--- src/rtl/acc_core_pkg.sv ---
// rtl/acc_core_pkg.sv - opcode and state encodings for the accumulator core
package acc_core_pkg;

   localparam int OPCW = 4;

   typedef enum logic [OPCW-1:0] {
      OP_NOP  = 4'b0000,
      OP_LDI  = 4'b0001,
      OP_ST   = 4'b0011,
      OP_LD   = 4'b0100,
      OP_ADD  = 4'b0101,
      OP_SUB  = 4'b0110,
      OP_AND  = 4'b0111,
      OP_JMP  = 4'b1000,
      OP_JZ   = 4'b1001,
      OP_JC   = 4'b1010,
      OP_HALT = 4'b1111
   } opcode_t;

   typedef enum logic [1:0] {FETCH, DECODE, EXECUTE, HALT} state_t;

   // Opcodes whose EXECUTE cycle consumes rdata and therefore waits on ready.
   function automatic logic is_mem_op(input opcode_t op);
      return (op == OP_LD) || (op == OP_ADD) || (op == OP_SUB) || (op == OP_AND);
   endfunction

endpackage

--- src/rtl/acc_core_alu.sv ---
// rtl/acc_core_alu.sv - combinational ALU: load/add/sub/and with carry (borrow on SUB) and zero
module acc_core_alu
   import acc_core_pkg::*;
#(
   parameter int DW = 8
) (
   input  opcode_t       op,
   input  logic [DW-1:0] a,
   input  logic [DW-1:0] b,
   output logic [DW-1:0] result,
   output logic          carry,
   output logic          zero
);

   always_comb begin
      result = b;
      carry  = 1'b0;
      case (op)
         OP_ADD:  {carry, result} = {1'b0, a} + {1'b0, b};
         OP_SUB: begin
            result = a - b;
            carry  = (a < b);
         end
         OP_AND:  result = a & b;
         default: result = b;
      endcase
   end

   assign zero = (result == '0);

endmodule

--- src/rtl/acc_core.sv ---
// rtl/acc_core.sv - multicycle accumulator CPU core (FETCH/DECODE/EXECUTE/HALT)
// Optional feature: define ACC_CORE_CARRY_EN to implement the C flag and JC.
module acc_core
   import acc_core_pkg::*;
#(
   parameter int DW        = 8,
   parameter int AW        = 8,
   parameter int DATA_BASE = 'hF0
) (
   input  logic          clock,
   input  logic          reset,
   input  logic [DW-1:0] rdata,
   input  logic          ready,
   output logic [DW-1:0] wdata,
   output logic          we,
   output logic [AW-1:0] mar,
   output logic [AW-1:0] pc,
   output logic [DW-1:0] ir,
   output logic [1:0]    flags,
   output logic          halted
);

   localparam int OPW = DW - OPCW;

   state_t        state;
   logic [DW-1:0] acc;
   logic          z_flag;
   logic          c_flag;

   opcode_t       op;
   logic [OPW-1:0] operand;
   logic [AW-1:0] target;
   logic [AW-1:0] fetch_daddr;
   logic [DW-1:0] alu_b;
   logic [DW-1:0] alu_result;
   logic          alu_carry;
   logic          alu_zero;

   assign op      = opcode_t'(ir[DW-1 -: OPCW]);
   assign operand = ir[OPW-1:0];
   assign target  = AW'(operand);
   // DECODE loads mar from the word arriving on rdata, before ir holds it.
   assign fetch_daddr = AW'(DATA_BASE) | AW'(rdata[OPW-1:0]);
   assign alu_b   = (op == OP_LDI) ? DW'(operand) : rdata;

   assign wdata = acc;
   assign flags = {c_flag, z_flag};

   acc_core_alu #(.DW(DW)) u_alu (
      .op     (op),
      .a      (acc),
      .b      (alu_b),
      .result (alu_result),
      .carry  (alu_carry),
      .zero   (alu_zero)
   );

`ifndef ACC_CORE_CARRY_EN
   logic unused_carry;
   assign unused_carry = alu_carry;
`endif

   always_ff @(posedge clock or posedge reset) begin
      if (reset) begin
         state  <= FETCH;
         pc     <= '0;
         mar    <= '0;
         ir     <= '0;
         acc    <= '0;
         z_flag <= 1'b0;
         c_flag <= 1'b0;
         we     <= 1'b0;
         halted <= 1'b0;
      end else begin
         case (state)
            FETCH: begin
               mar   <= pc;
               pc    <= pc + 1'b1;
               we    <= 1'b0;
               state <= DECODE;
            end
            DECODE: begin
               if (ready) begin
                  ir    <= rdata;
                  mar   <= fetch_daddr;
                  state <= EXECUTE;
               end
            end
            EXECUTE: begin
               if (!is_mem_op(op) || ready) begin
                  state <= FETCH;
                  case (op)
                     OP_LDI, OP_LD, OP_ADD, OP_SUB, OP_AND: begin
                        acc    <= alu_result;
                        z_flag <= alu_zero;
`ifdef ACC_CORE_CARRY_EN
                        if (op == OP_ADD || op == OP_SUB)
                           c_flag <= alu_carry;
`endif
                     end
                     OP_ST:  we <= 1'b1;
                     OP_JMP: pc <= target;
                     OP_JZ:  if (z_flag) pc <= target;
`ifdef ACC_CORE_CARRY_EN
                     OP_JC:  if (c_flag) pc <= target;
`endif
                     OP_HALT: begin
                        state  <= HALT;
                        halted <= 1'b1;
                     end
                     default: ;
                  endcase
               end
            end
            default: ;
         endcase
      end
   end

endmodule

--- config.mk ---
export PLATFORM = asap7
export DESIGN_NAME = acc_core
export DESIGN_NICKNAME = d
export VERILOG_FILES = /design/src/rtl/acc_core_pkg.sv /design/src/rtl/acc_core_alu.sv /design/src/rtl/acc_core.sv
export SDC_FILE = /design/constraint.sdc
export NUM_CORES = 1
export LEC_CHECK = 0
export BUFFER_PORTS_ARGS = -buffer_cell BUFx2_ASAP7_75t_R
export CAP_MARGIN = 30
export CORE_MARGIN = 2.5
export CORE_UTILIZATION = 58
export CORNER = TC
export DETAILED_ROUTE_END_ITERATION = 10
export GPL_ROUTABILITY_DRIVEN = 0
export PLACE_DENSITY = 0.82
export SLEW_MARGIN = 40
export SYNTH_ARGS = -nofsm -noshare
export SYNTH_HDL_FRONTEND = slang
export SYNTH_HIERARCHICAL = 1
export SYNTH_MINIMUM_KEEP_SIZE = 0
export SYNTH_SLANG_ARGS = --single-unit
--- constraint.sdc ---
# times in ps, capacitances in fF
create_clock -name clock -period 1874 [get_ports clock]
set_input_delay 374.8 -clock clock [delete_from_list [all_inputs] [get_ports clock]]
set_output_delay 374.8 -clock clock [all_outputs]
set_load 2 [all_outputs]
==> impl_summary.md, run 1 <==
Status
The flow ran to the end, and the final reports show no timing, DRC or antenna violations.

Power and ir drop
The areal power density over the cells is about 3700 nW/um^2. The share of total power dissipated in the clock network is 0.068. The share of total power consumed by net switching is 0.455.

The analysis attributes to cell leakage a power of 31.8 nW. The switching component of the power is 0.0820 mW. Across the VDD grid, the largest voltage drop is ~0.00077 V. Internal power comes to 0.0983 mW. The relative contribution of sequential cells to total power is 0.275. The relative contribution of combinational cells to total power is 0.658.

Placement
Port buffering added 45 buffers. Summed over all nets, the half-perimeter wirelength after detailed placement is 721 um. The pre-CTS setup slack is 1004 ps.

Clocking
The total of cells resized after clock tree synthesis is 0. The count of hold-fix buffers inserted at cts is 0. The cell sitting at the root of the clock tree is a BUFx2_ASAP7_75t_R. The TritonCTS clock tree is built. The later pin in the worst-skew pair is clocked with a latency of 55 ps. The number of sinks driven by the clock tree is 37.

The clock buffer count from CTS is 5. The longest clock path from root to sink contains 2 buffers. Buffers added to address setup during post-CTS repair amount to 0.

Clock-pin slew was measured on the worst setup and hold paths at about 40 ps. The H-tree generated during clock tree synthesis spans 2 levels.

Finish
The area growth from synthesis to layout is 13.7%. In the layout the commonest cells are INVx1_ASAP7_75t_R, BUFx2_ASAP7_75t_R, DFFASRHQNx1_ASAP7_75t_R, TIEHIx1_ASAP7_75t_R, AO21x1_ASAP7_75t_R. The final net count is 423. Leaving out fill and tap cells, the most frequent cell in the layout is INVx1_ASAP7_75t_R.

The repair_antennas step left the layout with diodes totalling 0. In the final layout, the share of cells above drive strength 1 is 0.352.

Timing
Setup violations remaining at the end of the flow were counted as 0. For this run, the top clock speed supported by timing is approximately 1.2 GHz. Setup slack closes at ~1100 ps. The final count of pins violating max slew was 0. Setup repair after global routing left no endpoint under its margin. The worst-margin pin slew is 148 ps. The clock period minus final worst setup slack is 815 ps. The count of final hold-check violations is 0. In the finished design, the share of the clock period the worst path needs comes to 0.435. In this run the tightest slew margin relative to its limit is 0.537. Setup total negative slack on the finished layout was measured at 0 ps. The largest clock skew in the final design is 6.69 ps.

Routing
The first routing iteration left ~130 violations. The detailed-router iteration count before antenna repair is 4. The remaining design rule violation count is 0. The number of routed nets with antenna violations is 0.

Dividing the detail-routed wire length by the instance count gives 1.87 um. The total length of routed wires is a little under 900 um. The per-cell via count in the routed design is 6.87. Detailed routing inserted a total of between 3,000 and 4,000 vias.

Setup path
STA classifies the critical path startpoint as a primary input. Of all nets on the critical path, the largest fanout is 4. The data arrival at the endpoint of the critical path is 850 ps. The required time at the worst-slack endpoint is 1909 ps. The type of the worst setup path is primary input to flip-flop.

The sort of element at the end of the critical path is a flip-flop.

Floorplanning
The floorplan die width is 13.6 um. The number of placement rows is 31. The die height is 13.6 um. The boundary pin count is 47.

The initial cell density of the core is 0.603. The full die area is 186 um^2. After floorplanning, the core was sized to cover 71.9 um^2.

Flow run
The tool flagged a number of max-cap violations equal to 0.

GRT
The overall routing resource usage is 0.0582. The global-route wire length before repair is 1420 um. The number of global-route vias before repair is 2,893. Entering global routing, the biggest net connects 38 pins. Summed over all layers, the global routing overflow is 0.

Synthesis
The cell area that synthesis handed to floorplanning was approximately 43 um^2. The average footprint of a synthesized cell is 0.129 um^2. The number of instances in the synthesized netlist is between 300 and 400. The warning count from the yosys run is 33.

Worst hold path
The worst hold path belongs to the class flip-flop to flip-flop.
==> final timing paths <==
kind | from | endpoint | slack, ps | depth (start not counted)
hold / removal | halted$_DFFE_PP0P_ | halted$_DFFE_PP0P_ | 65 | 2
min in group asynchronous | reset | wdata[5]$_DFFE_PP0P_ | 350 | 3
setup / recovery | rdata[0] | z_flag$_DFFE_PP0P_ | 1059 | 18
max in group asynchronous | reset | ir[5]$_DFFE_PP0P_ | 1488 | 3
hold reg to reg | halted$_DFFE_PP0P_ | halted$_DFFE_PP0P_ | 65 | 2
setup reg to reg | ir[7]$_DFFE_PP0P_ | z_flag$_DFFE_PP0P_ | 1183 | 21
==> registers in the layout (all words and copies together), names as in the netlist <==
name and cells:
pc 8, state 2, mar 8, halted 1
ir 8, wdata 8, we 1, z_flag 1
==> critical path: stages <==
cell	delay (ps)
BUFx2_ASAP7_75t_R	18
AO21x1_ASAP7_75t_R	28
AND2x2_ASAP7_75t_R	28
FAx1_ASAP7_75t_R	26
INVx2_ASAP7_75t_R	18
FAx1_ASAP7_75t_R	22
INVx1_ASAP7_75t_R	21
MAJx2_ASAP7_75t_R	32
MAJx2_ASAP7_75t_R	33
MAJx2_ASAP7_75t_R	31
MAJx2_ASAP7_75t_R	27
INVx1_ASAP7_75t_R	12
FAx1_ASAP7_75t_R	40
AO21x1_ASAP7_75t_R	29
NOR3x1_ASAP7_75t_R	19
AND5x2_ASAP7_75t_R	44
AO211x2_ASAP7_75t_R	24
OA21x2_ASAP7_75t_R	21
==> power groups by stage <==
stage | Clock, mW | Combinational [mW] | Sequential, mW
CTS | 0.0123 | 0.119 | 0.0493
detailed placement | 0 | 0.118 | 0.0502
global placement | 0 | 0.117 | 0.0501
finish | 0.0122 | 0.119 | 0.0495
global route | 0.0131 | 0.125 | 0.0503
floorplan | 0 | 0.106 | 0.0461
==> per-layer routing <==
metal	routed length (um)	track usage	vias up	part of all wire
M1	-	-	1237	-
M5	32	0.0152	0	0.036
M2	331	0.134	1731	0.38
M7	0	0	-	0
M6	0	0	0	0
M3	406	0.113	234	0.46
M4	111	0.0210	32	0.13
==> area by class of cell <==
| cell class | count | area, um^2 |
|---|---|---|
| Inverter | 69 | 3.06 |
| Clock inverter | 2 | 0.175 |
| Tie cell | 38 | 1.66 |
| Sequential cell | 37 | 14.0 |
| Timing Repair Buffer | 48 | 3.63 |
| Tap cell | 62 | 1.81 |
| Fill cell | 429 | 22.6 |
| Multi-Input combinational cell | 209 | 24.4 |
| Clock buffer | 6 | 0.437 |
==> stage by stage <==
step                hold WS (ps)  instance area (um^2)  std cells  power [mW]  utilization
finish                      65.0                  49.2        471       0.180        0.685
global route                67.3                  49.2        471       0.188        0.685
CTS                         65.4                  49.0        469       0.180        0.681
detailed placement          67.9                  48.4        461       0.169        0.673
global placement            67.8                  48.4        461       0.167        0.673
floorplan                   66.2                  44.9        371       0.153            -
(Power assumes the default switching activity.)
==> run 2: changes to the inputs <==
==> constraint.sdc (replaced) <==
# times in ps, capacitances in fF
create_clock -name clock -period 850 [get_ports clock]
set_input_delay 170 -clock clock [delete_from_list [all_inputs] [get_ports clock]]
set_output_delay 170 -clock clock [all_outputs]
set_load 2 [all_outputs]
==> impl_summary.md, run 2 (synthesis gave the netlist of run 1 again) <==
Clocking
The buffers inserted during post-CTS setup optimization is 0 (unchanged). The tree is rooted in a BUFx2_ASAP7_75t_R. The count of H-tree levels built during CTS is 2 (unchanged). The register clock-pin slew on the reported worst setup and hold paths is 42 ps (+3 ps). The largest buffer count on any clock path was 2 (unchanged). The count of hold-fix buffers inserted at cts was 0 (unchanged). The number of sinks driven by the clock tree came to 37 (unchanged). The TritonCTS clock tree is built. The clock buffer count from CTS was 5 (unchanged).

The source-to-sink clock delay at the later pin of the worst-skew pair is 57 ps (+2 ps). The total of cells resized after clock tree synthesis is 0 (unchanged).

Finish
The number of filler cells placed in the layout is 394 (-8.2%). The area overhead of the layout relative to synthesis is 13.7% (about the same). The top cell types in the final layout, fill and taps aside, are INVx1_ASAP7_75t_R, BUFx2_ASAP7_75t_R, DFFASRHQNx1_ASAP7_75t_R, TIEHIx1_ASAP7_75t_R, AO21x1_ASAP7_75t_R.

The final net count is 422 (-0.24%). The proportion of layout cells with a drive suffix above 1 is 0.350 (-0.00159). The library cell used most frequently in the layout, excluding fill and tap cells, is INVx1_ASAP7_75t_R. The count of antenna diodes in the layout is 0 (unchanged).

Setup path
The number of cell instances on the worst register-to-register path came to 20 (-4.8%). The critical-path maximum fanout is 11 (+7). The count of buffering cells on the critical path with inverters included is 3 (-1). The worst-case register-to-register setup slack is 180 ps (-1003 ps). The signal on the critical path passes through NAND2x1 -> OR3x1 -> NOR2x1 -> AO21x1 -> AND2x2 -> FAx1 -> INVx2 -> FAx1 -> INVx1 -> MAJx2 -> MAJx2 -> MAJx2 -> MAJx2 -> INVx1 -> FAx1 -> AO21x1 -> NOR3x1 -> AND5x2 -> AO211x2 -> OA21x2. The required time at the worst-slack endpoint is 889 ps (-1020 ps). The worst register-to-register path begins at ir[6]$_DFFE_PP0P_. The critical path is of the flip-flop to flip-flop type. The biggest cell delay along the critical path was 86 ps (+43 ps). The most numerous cell type found on the critical path is MAJx2_ASAP7_75t_R.

The sort of element at the end of the critical path is a flip-flop. The type of origin of the critical path is a flip-flop. Grouping stages by cell kind, the critical path spends the most delay in adder cells. The end of the worst register-to-register path is z_flag$_DFFE_PP0P_. The data arrival at the endpoint of the critical path is 708 ps (-142 ps). The cell at the slowest stage of the critical path is DFFASRHQNx1_ASAP7_75t_R.

Power and ir drop
The static power due to leakage is 31.6 nW (-0.54%). The relative contribution of combinational cells to total power is 0.650 (-0.008). The areal power density over the cells is 8180 nW/um^2 (+120%). The total power was 0.403 mW (+120%). The relative contribution of sequential cells to total power is 0.271 (-0.004).

The peak supply drop was 0.00200 V (+160%). The switching component of the power is 0.182 mW (+120%). The power share of the clock group is 0.079 (+0.011). The share of total power consumed by net switching is 0.453 (-0.00181).

The internal power component came to 0.220 mW (+120%).

Floorplanning
The floorplan die width is 13.6 um (unchanged). The full die area was 186 um^2 (unchanged). The number of placement rows is 31 (unchanged).

The total core area was 71.9 um^2 (unchanged). The die height is 13.6 um (unchanged). The initial cell density of the core was 0.603 (unchanged).

The boundary pin count is 47 (unchanged).

Routing
The remaining design rule violation count came to 0 (unchanged). The total length of routed wires is 898 um (+1.8%). The number of vias after detailed routing is 3,244 (+0.31%). The initial DRC count is 68 (-47%). The per-cell via count in the routed design came to 6.90 (+0.52%). The number of routed nets with antenna violations was 0 (unchanged). The wire length per cell after detailed routing is 1.91 um (+2.0%). The detailed-router iteration count before antenna repair was 3 (-1).

Status
The flow ran to the end, and the final reports show no timing, DRC or antenna violations.

Placement
The quantity of I/O buffers inserted on ports is 45 (unchanged). The HPWL reported at the end of detailed placement is 722 um (about the same).

Worst hold path
The cell count of the worst hold path is 2 (unchanged). The class of the most critical hold timing path is flip-flop to flip-flop. The worst hold path begins at mar[5]$_DFFE_PP0P_. The hold-critical path endpoint is mar[5]$_DFFE_PP0P_.

Flow run
The max capacitance violation total is 0 (unchanged).

GRT
The number of global-route vias before repair is 2,914 (+0.73%). The global-route wire length before repair is 1410 um (-1.1%). The remaining global-route overflow is 0 (unchanged).

The overall routing resource usage is 0.0580 (-0.000265). The pin count of the biggest net entering global routing is 38 (unchanged).

Timing
Dividing the final minimum period by the clock period gives 0.788. Setup repair after global routing left no endpoint under its margin. The count of final hold-check violations is 0 (unchanged). The worst-margin pin slew is 152 ps (+3.65 ps). The relative max-transition margin is 0.526 (-0.0114).

The final count of pins violating max slew is 0 (unchanged). The largest clock skew in the final design came to 6.73 ps (+0.0361 ps). The clock period minus final worst setup slack is 670 ps. The number of endpoints failing setup at the final stage came to 0 (unchanged). Static timing analysis puts the maximum clock frequency at 1.49 GHz. The setup TNS is 0 ps (unchanged).
-- run 2: cell count changes in the layout (fill, tap and decap cells not counted), sizes merged --
cell,previous run,this run
BUF,54,53
-- run 2: cell type report --
| cell class | count | area, um^2 | share of cell area |
|---|---|---|---|
| multi-input combinational | 209 | 24.4 | 0.496 |
| sequential | 37 | 14.0 | 0.285 |
| timing repair buffer | 47 | 3.46 | 0.0702 |
| inverter | 69 | 3.06 | 0.0622 |
| tap | 62 | 1.81 | 0.0367 |
| tie | 38 | 1.66 | 0.0338 |
| clock buffer | 6 | 0.569 | 0.0116 |
| clock inverter | 2 | 0.204 | 0.00415 |
-- run 2: how the worst max path moves through the flow --
stage	from	to	slack [ps]	cells past startpoint
6_report	ir[6]$_DFFE_PP0P_	z_flag$_DFFE_PP0P_	180	20
5_1_grt	ir[7]$_DFFE_PP0P_	z_flag$_DFFE_PP0P_	157	20
4_1_cts	ir[7]$_DFFE_PP0P_	z_flag$_DFFE_PP0P_	183	20
3_5_place_dp	rdata[0]	z_flag$_DFFE_PP0P_	183	18
3_3_place_gp	rdata[0]	z_flag$_DFFE_PP0P_	196	18
2_1_floorplan	ir[7]$_DFFE_PP0P_	z_flag$_DFFE_PP0P_	214	21
-- run 2: metrics by stage --
stage / utilization / area (um^2) / cells / setup slack (ps) / hold slack (ps)
after floorplan: - / 44.9 / 371 / 214 / 66.2
after global routing: 0.685 / 49.2 / 470 / 157 / 69.0
final: 0.685 / 49.2 / 470 / 180 / 66.5
after CTS: 0.685 / 49.2 / 470 / 183 / 66.6
after detailed placement: 0.674 / 48.4 / 462 / 183 / 69.5
after global placement: 0.674 / 48.4 / 462 / 196 / 67.6
-- run 2: tightest hold or removal path, delay by kind of cell, from the launching register on --
| kind | cells | cell delay [ps] |
|---|---|---|
| flops | 1 | 64 |
| buf+inv | 1 | 6 |
| compound gates | 1 | 19 |
-- run 2: power by group through the flow --
stage / clock network, mW / registers, mW / logic [mW]
after floorplan: 0 / 0.102 / 0.235
after global placement: 0 / 0.110 / 0.259
after detailed placement: 0 / 0.111 / 0.261
after CTS: 0.0323 / 0.109 / 0.262
after global routing: 0.0340 / 0.111 / 0.275
final: 0.0318 / 0.109 / 0.262
-- run 2: metal layers --
layer / up-vias / wire [um] / share of wire / track usage
M1: 1235 / - / - / -
M2: 1789 / 347 / 0.39 / 0.129
M3: 191 / 421 / 0.47 / 0.115
M4: 29 / 97 / 0.11 / 0.0228
M5: 0 / 31 / 0.035 / 0.0141
M6: 0 / 0 / 0 / 0
M7: - / 0 / 0 / 0
==> run 3: changes to the inputs <==
==> constraint.sdc (replaced) <==
# times in ps, capacitances in fF
create_clock -name clock -period 630 [get_ports clock]
set_input_delay 126 -clock clock [delete_from_list [all_inputs] [get_ports clock]]
set_output_delay 126 -clock clock [all_outputs]
set_load 2 [all_outputs]
==> impl_summary.md, run 3 (synthesis gave the netlist of run 1 again) <==
Status
The run finished with clean final reports.

Clocking
The register clock-pin slew on the reported worst setup and hold paths is 35 ps (-6 ps). The number of sinks driven by the clock tree is 37 (unchanged). The clock buffer count from CTS is 5 (unchanged). The largest buffer count on any clock path is 2 (unchanged). The count of hold-fix buffers inserted at cts was 0 (unchanged).

The count of H-tree levels built during CTS was 2 (unchanged). The cell sitting at the root of the clock tree is a BUFx2_ASAP7_75t_R. TritonCTS built the clock tree. The source-to-sink clock delay at the later pin of the worst-skew pair is 54 ps (-2 ps).

The buffers inserted during post-CTS setup optimization came to 0 (unchanged).

Floorplanning
The number of placement rows is 31 (unchanged). The die height is 13.6 um (unchanged). The total core area is 71.9 um^2 (unchanged).

The full die area came to 186 um^2 (unchanged). The boundary pin count came to 47 (unchanged). The floorplan die width came to 13.6 um (unchanged).

The initial cell density of the core is 0.603 (unchanged).

Finish
The final standard cell count with taps included and fillers excluded came to 474 (+0.85%). The proportion of layout cells with a drive suffix above 1 was 0.362 (+0.0112). The post-route standard cell area excluding fillers was 49.5 um^2 (+0.65%). The count of antenna diodes in the layout is 0 (unchanged). The library cell used most frequently in the layout, excluding fill and tap cells, is INVx1_ASAP7_75t_R. The area overhead of the layout relative to synthesis is 14.4%. The final net count came to 427 (+1.2%).

The end-of-flow core utilization is 0.689 (+0.00446). Leaving out fill and tap cells, the most frequent cells in the layout are INVx1_ASAP7_75t_R, BUFx2_ASAP7_75t_R, DFFASRHQNx1_ASAP7_75t_R, TIEHIx1_ASAP7_75t_R, AO21x1_ASAP7_75t_R.

GRT
The overall routing resource usage came to 0.0604 (+0.00245). The number of global-route vias before repair came to 2,986 (+2.5%). The remaining global-route overflow is 0 (unchanged). The pin count of the biggest net entering global routing is 38 (unchanged).

The global-route wire length before repair came to 1480 um (+5.1%).

Timing
Setup repair after global routing left no endpoint under its margin. The setup TNS is 0 ps (unchanged). The tightest hold margin is 66.8 ps (+0.341 ps).

The final count of pins violating max slew is 0 (unchanged). The largest clock skew in the final design is 5.20 ps (-1.53 ps). The clock period minus final worst setup slack was 603 ps (-66.7 ps). The maximum clock rate was 1.66 GHz (+11%). The final cycle utilization of the critical path was 0.957 (+0.169).

The worst-margin pin slew was 154 ps (+2.32 ps). The count of final hold-check violations was 0 (unchanged). The number of endpoints failing setup at the final stage is 0 (unchanged). The relative max-transition margin was 0.518 (-0.00724). The worst path setup slack after routing is 27.0 ps (-153 ps).

Setup path
The worst setup path is of the flip-flop to flip-flop kind. The required time at the worst-slack endpoint is 667 ps (-222 ps). The gate family responsible for the most delay along the worst path is adder cells.

The worst setup path is captured at a flip-flop. The cell at the slowest stage of the critical path is DFFASRHQNx1_ASAP7_75t_R. The critical-path maximum fanout is 6 (-5). The data arrival at the endpoint of the critical path came to 640 ps (-69 ps).

The cell occurring most often along the worst timing path is MAJx2_ASAP7_75t_R. The count of buffering cells on the critical path with inverters included was 3 (unchanged). The critical path goes through NAND2x1 -> OR3x2 -> NOR2x1 -> AO21x1 -> AND2x2 -> FAx1 -> INVx2 -> FAx1 -> INVx1 -> MAJx2 -> MAJx2 -> MAJx2 -> MAJx2 -> INVx2 -> FAx1 -> AO21x1 -> NOR3x1 -> AND5x2 -> AO211x2 -> OA21x2.

The type of origin of the critical path is a flip-flop. The biggest cell delay along the critical path is 70 ps (-17 ps).

Power and ir drop
The relative contribution of combinational cells to total power is 0.666 (+0.016). The power share of the clock group came to 0.070 (-0.009). The share of total power consumed by net switching is 0.451 (-0.00249). The relative contribution of sequential cells to total power was 0.264 (-0.007). The static power due to leakage is 32.1 nW (+1.6%). The areal power density over the cells is 11,000 nW/um^2 (+34%). The internal power component is 0.299 mW (+36%). The total power was 0.545 mW (+35%). The peak supply drop came to 0.00275 V (+38%). The switching component of the power is 0.246 mW (+35%).

Placement
The area after detailed placement is 48.9 um^2 (+0.93%). The pre-CTS setup slack was 16.4 ps (-166 ps). The quantity of I/O buffers inserted on ports is 45 (unchanged). The HPWL reported at the end of detailed placement is 744 um (+3.0%).

The total placed cells including tap cells is 467 (+1.1%).

Worst hold path
The class of the most critical hold timing path is flip-flop to flip-flop.

Routing
The initial DRC count is 94 (+38%). The total length of routed wires is 921 um (+2.6%). The wire length per cell after detailed routing was 1.94 um (+1.7%).

The per-cell via count in the routed design was 7.08 (+2.6%). The number of routed nets with antenna violations came to 0 (unchanged). The remaining design rule violation count came to 0 (unchanged). The detailed-router iteration count before antenna repair is 3 (unchanged).

The number of vias after detailed routing is 3,358 (+3.5%).

Flow run
The max capacitance violation total is 0 (unchanged).
run 3: cell types whose count changed in the layout (fill, tap and decap cells not counted):
cell | previous run | this run
BUFx10_ASAP7_75t_R | 1 | 0
BUFx3_ASAP7_75t_R | 2 | 7
BUFx8_ASAP7_75t_R | 0 | 1
INVx1_ASAP7_75t_R | 66 | 65
INVx2_ASAP7_75t_R | 3 | 4
INVx6_ASAP7_75t_R | 1 | 0
OR3x1_ASAP7_75t_R | 9 | 8
OR3x2_ASAP7_75t_R | 1 | 2
run 3: area by class of cell:
type | count | area (um^2)
fillers | 426 | 22.3
well taps | 62 | 1.81
clock buffers | 6 | 0.539
inverters | 69 | 3.08
repair buffers | 52 | 3.89
multi-input cells | 209 | 24.5
tie cells | 38 | 1.66
clock inverters | 1 | 0.0875
flip-flops and latches | 37 | 14.0
run 3: worst paths after layout:
kind | depth (start not counted) | slack (ps) | from | end
setup / recovery | 20 | 27 | ir[5]$_DFFE_PP0P_ | z_flag$_DFFE_PP0P_
hold / removal | 2 | 67 | halted$_DFFE_PP0P_ | halted$_DFFE_PP0P_
setup reg to reg | 20 | 27 | ir[5]$_DFFE_PP0P_ | z_flag$_DFFE_PP0P_
hold reg to reg | 2 | 67 | halted$_DFFE_PP0P_ | halted$_DFFE_PP0P_
max in group asynchronous | 3 | 492 | reset | ir[4]$_DFFE_PP0P_
min in group asynchronous | 3 | 102 | reset | wdata[5]$_DFFE_PP0P_
run 3: metal layers:
metal  track usage  vias up  routed length, um
M3           0.120      263                447
M2           0.137     1817                325
M6               0        0                  0
M1               -     1245                  -
M4          0.0249       33                129
M5          0.0108        0                 20
M7               0        -                  0
run 3: worst register-to-register path, stage by stage (launching register included):
cell and delay (ps):
DFFASRHQNx1_ASAP7_75t_R 70, NAND2x1_ASAP7_75t_R 24, OR3x2_ASAP7_75t_R 29, NOR2x1_ASAP7_75t_R 13, AO21x1_ASAP7_75t_R 31, AND2x2_ASAP7_75t_R 29, FAx1_ASAP7_75t_R 27, INVx2_ASAP7_75t_R 18
FAx1_ASAP7_75t_R 23, INVx1_ASAP7_75t_R 21, MAJx2_ASAP7_75t_R 31, MAJx2_ASAP7_75t_R 32, MAJx2_ASAP7_75t_R 31, MAJx2_ASAP7_75t_R 29, INVx2_ASAP7_75t_R 10, FAx1_ASAP7_75t_R 37
AO21x1_ASAP7_75t_R 28, NOR3x1_ASAP7_75t_R 18, AND5x2_ASAP7_75t_R 43, AO211x2_ASAP7_75t_R 24, OA21x2_ASAP7_75t_R 21
run 3: what timing repair did:
item                                    CTS  global route
endpoints found under the setup margin    0             1
hold endpoints to repair                  0             0
gates resized for setup                   0             1
run 3: power by group through the flow:
stage / combinational (mW) / sequential [mW] / clock [mW]
detailed placement: 0.363 / 0.146 / 0
floorplan: 0.317 / 0.137 / 0
finish: 0.363 / 0.144 / 0.0381
CTS: 0.364 / 0.143 / 0.0380
global route: 0.382 / 0.146 / 0.0402
global placement: 0.358 / 0.145 / 0
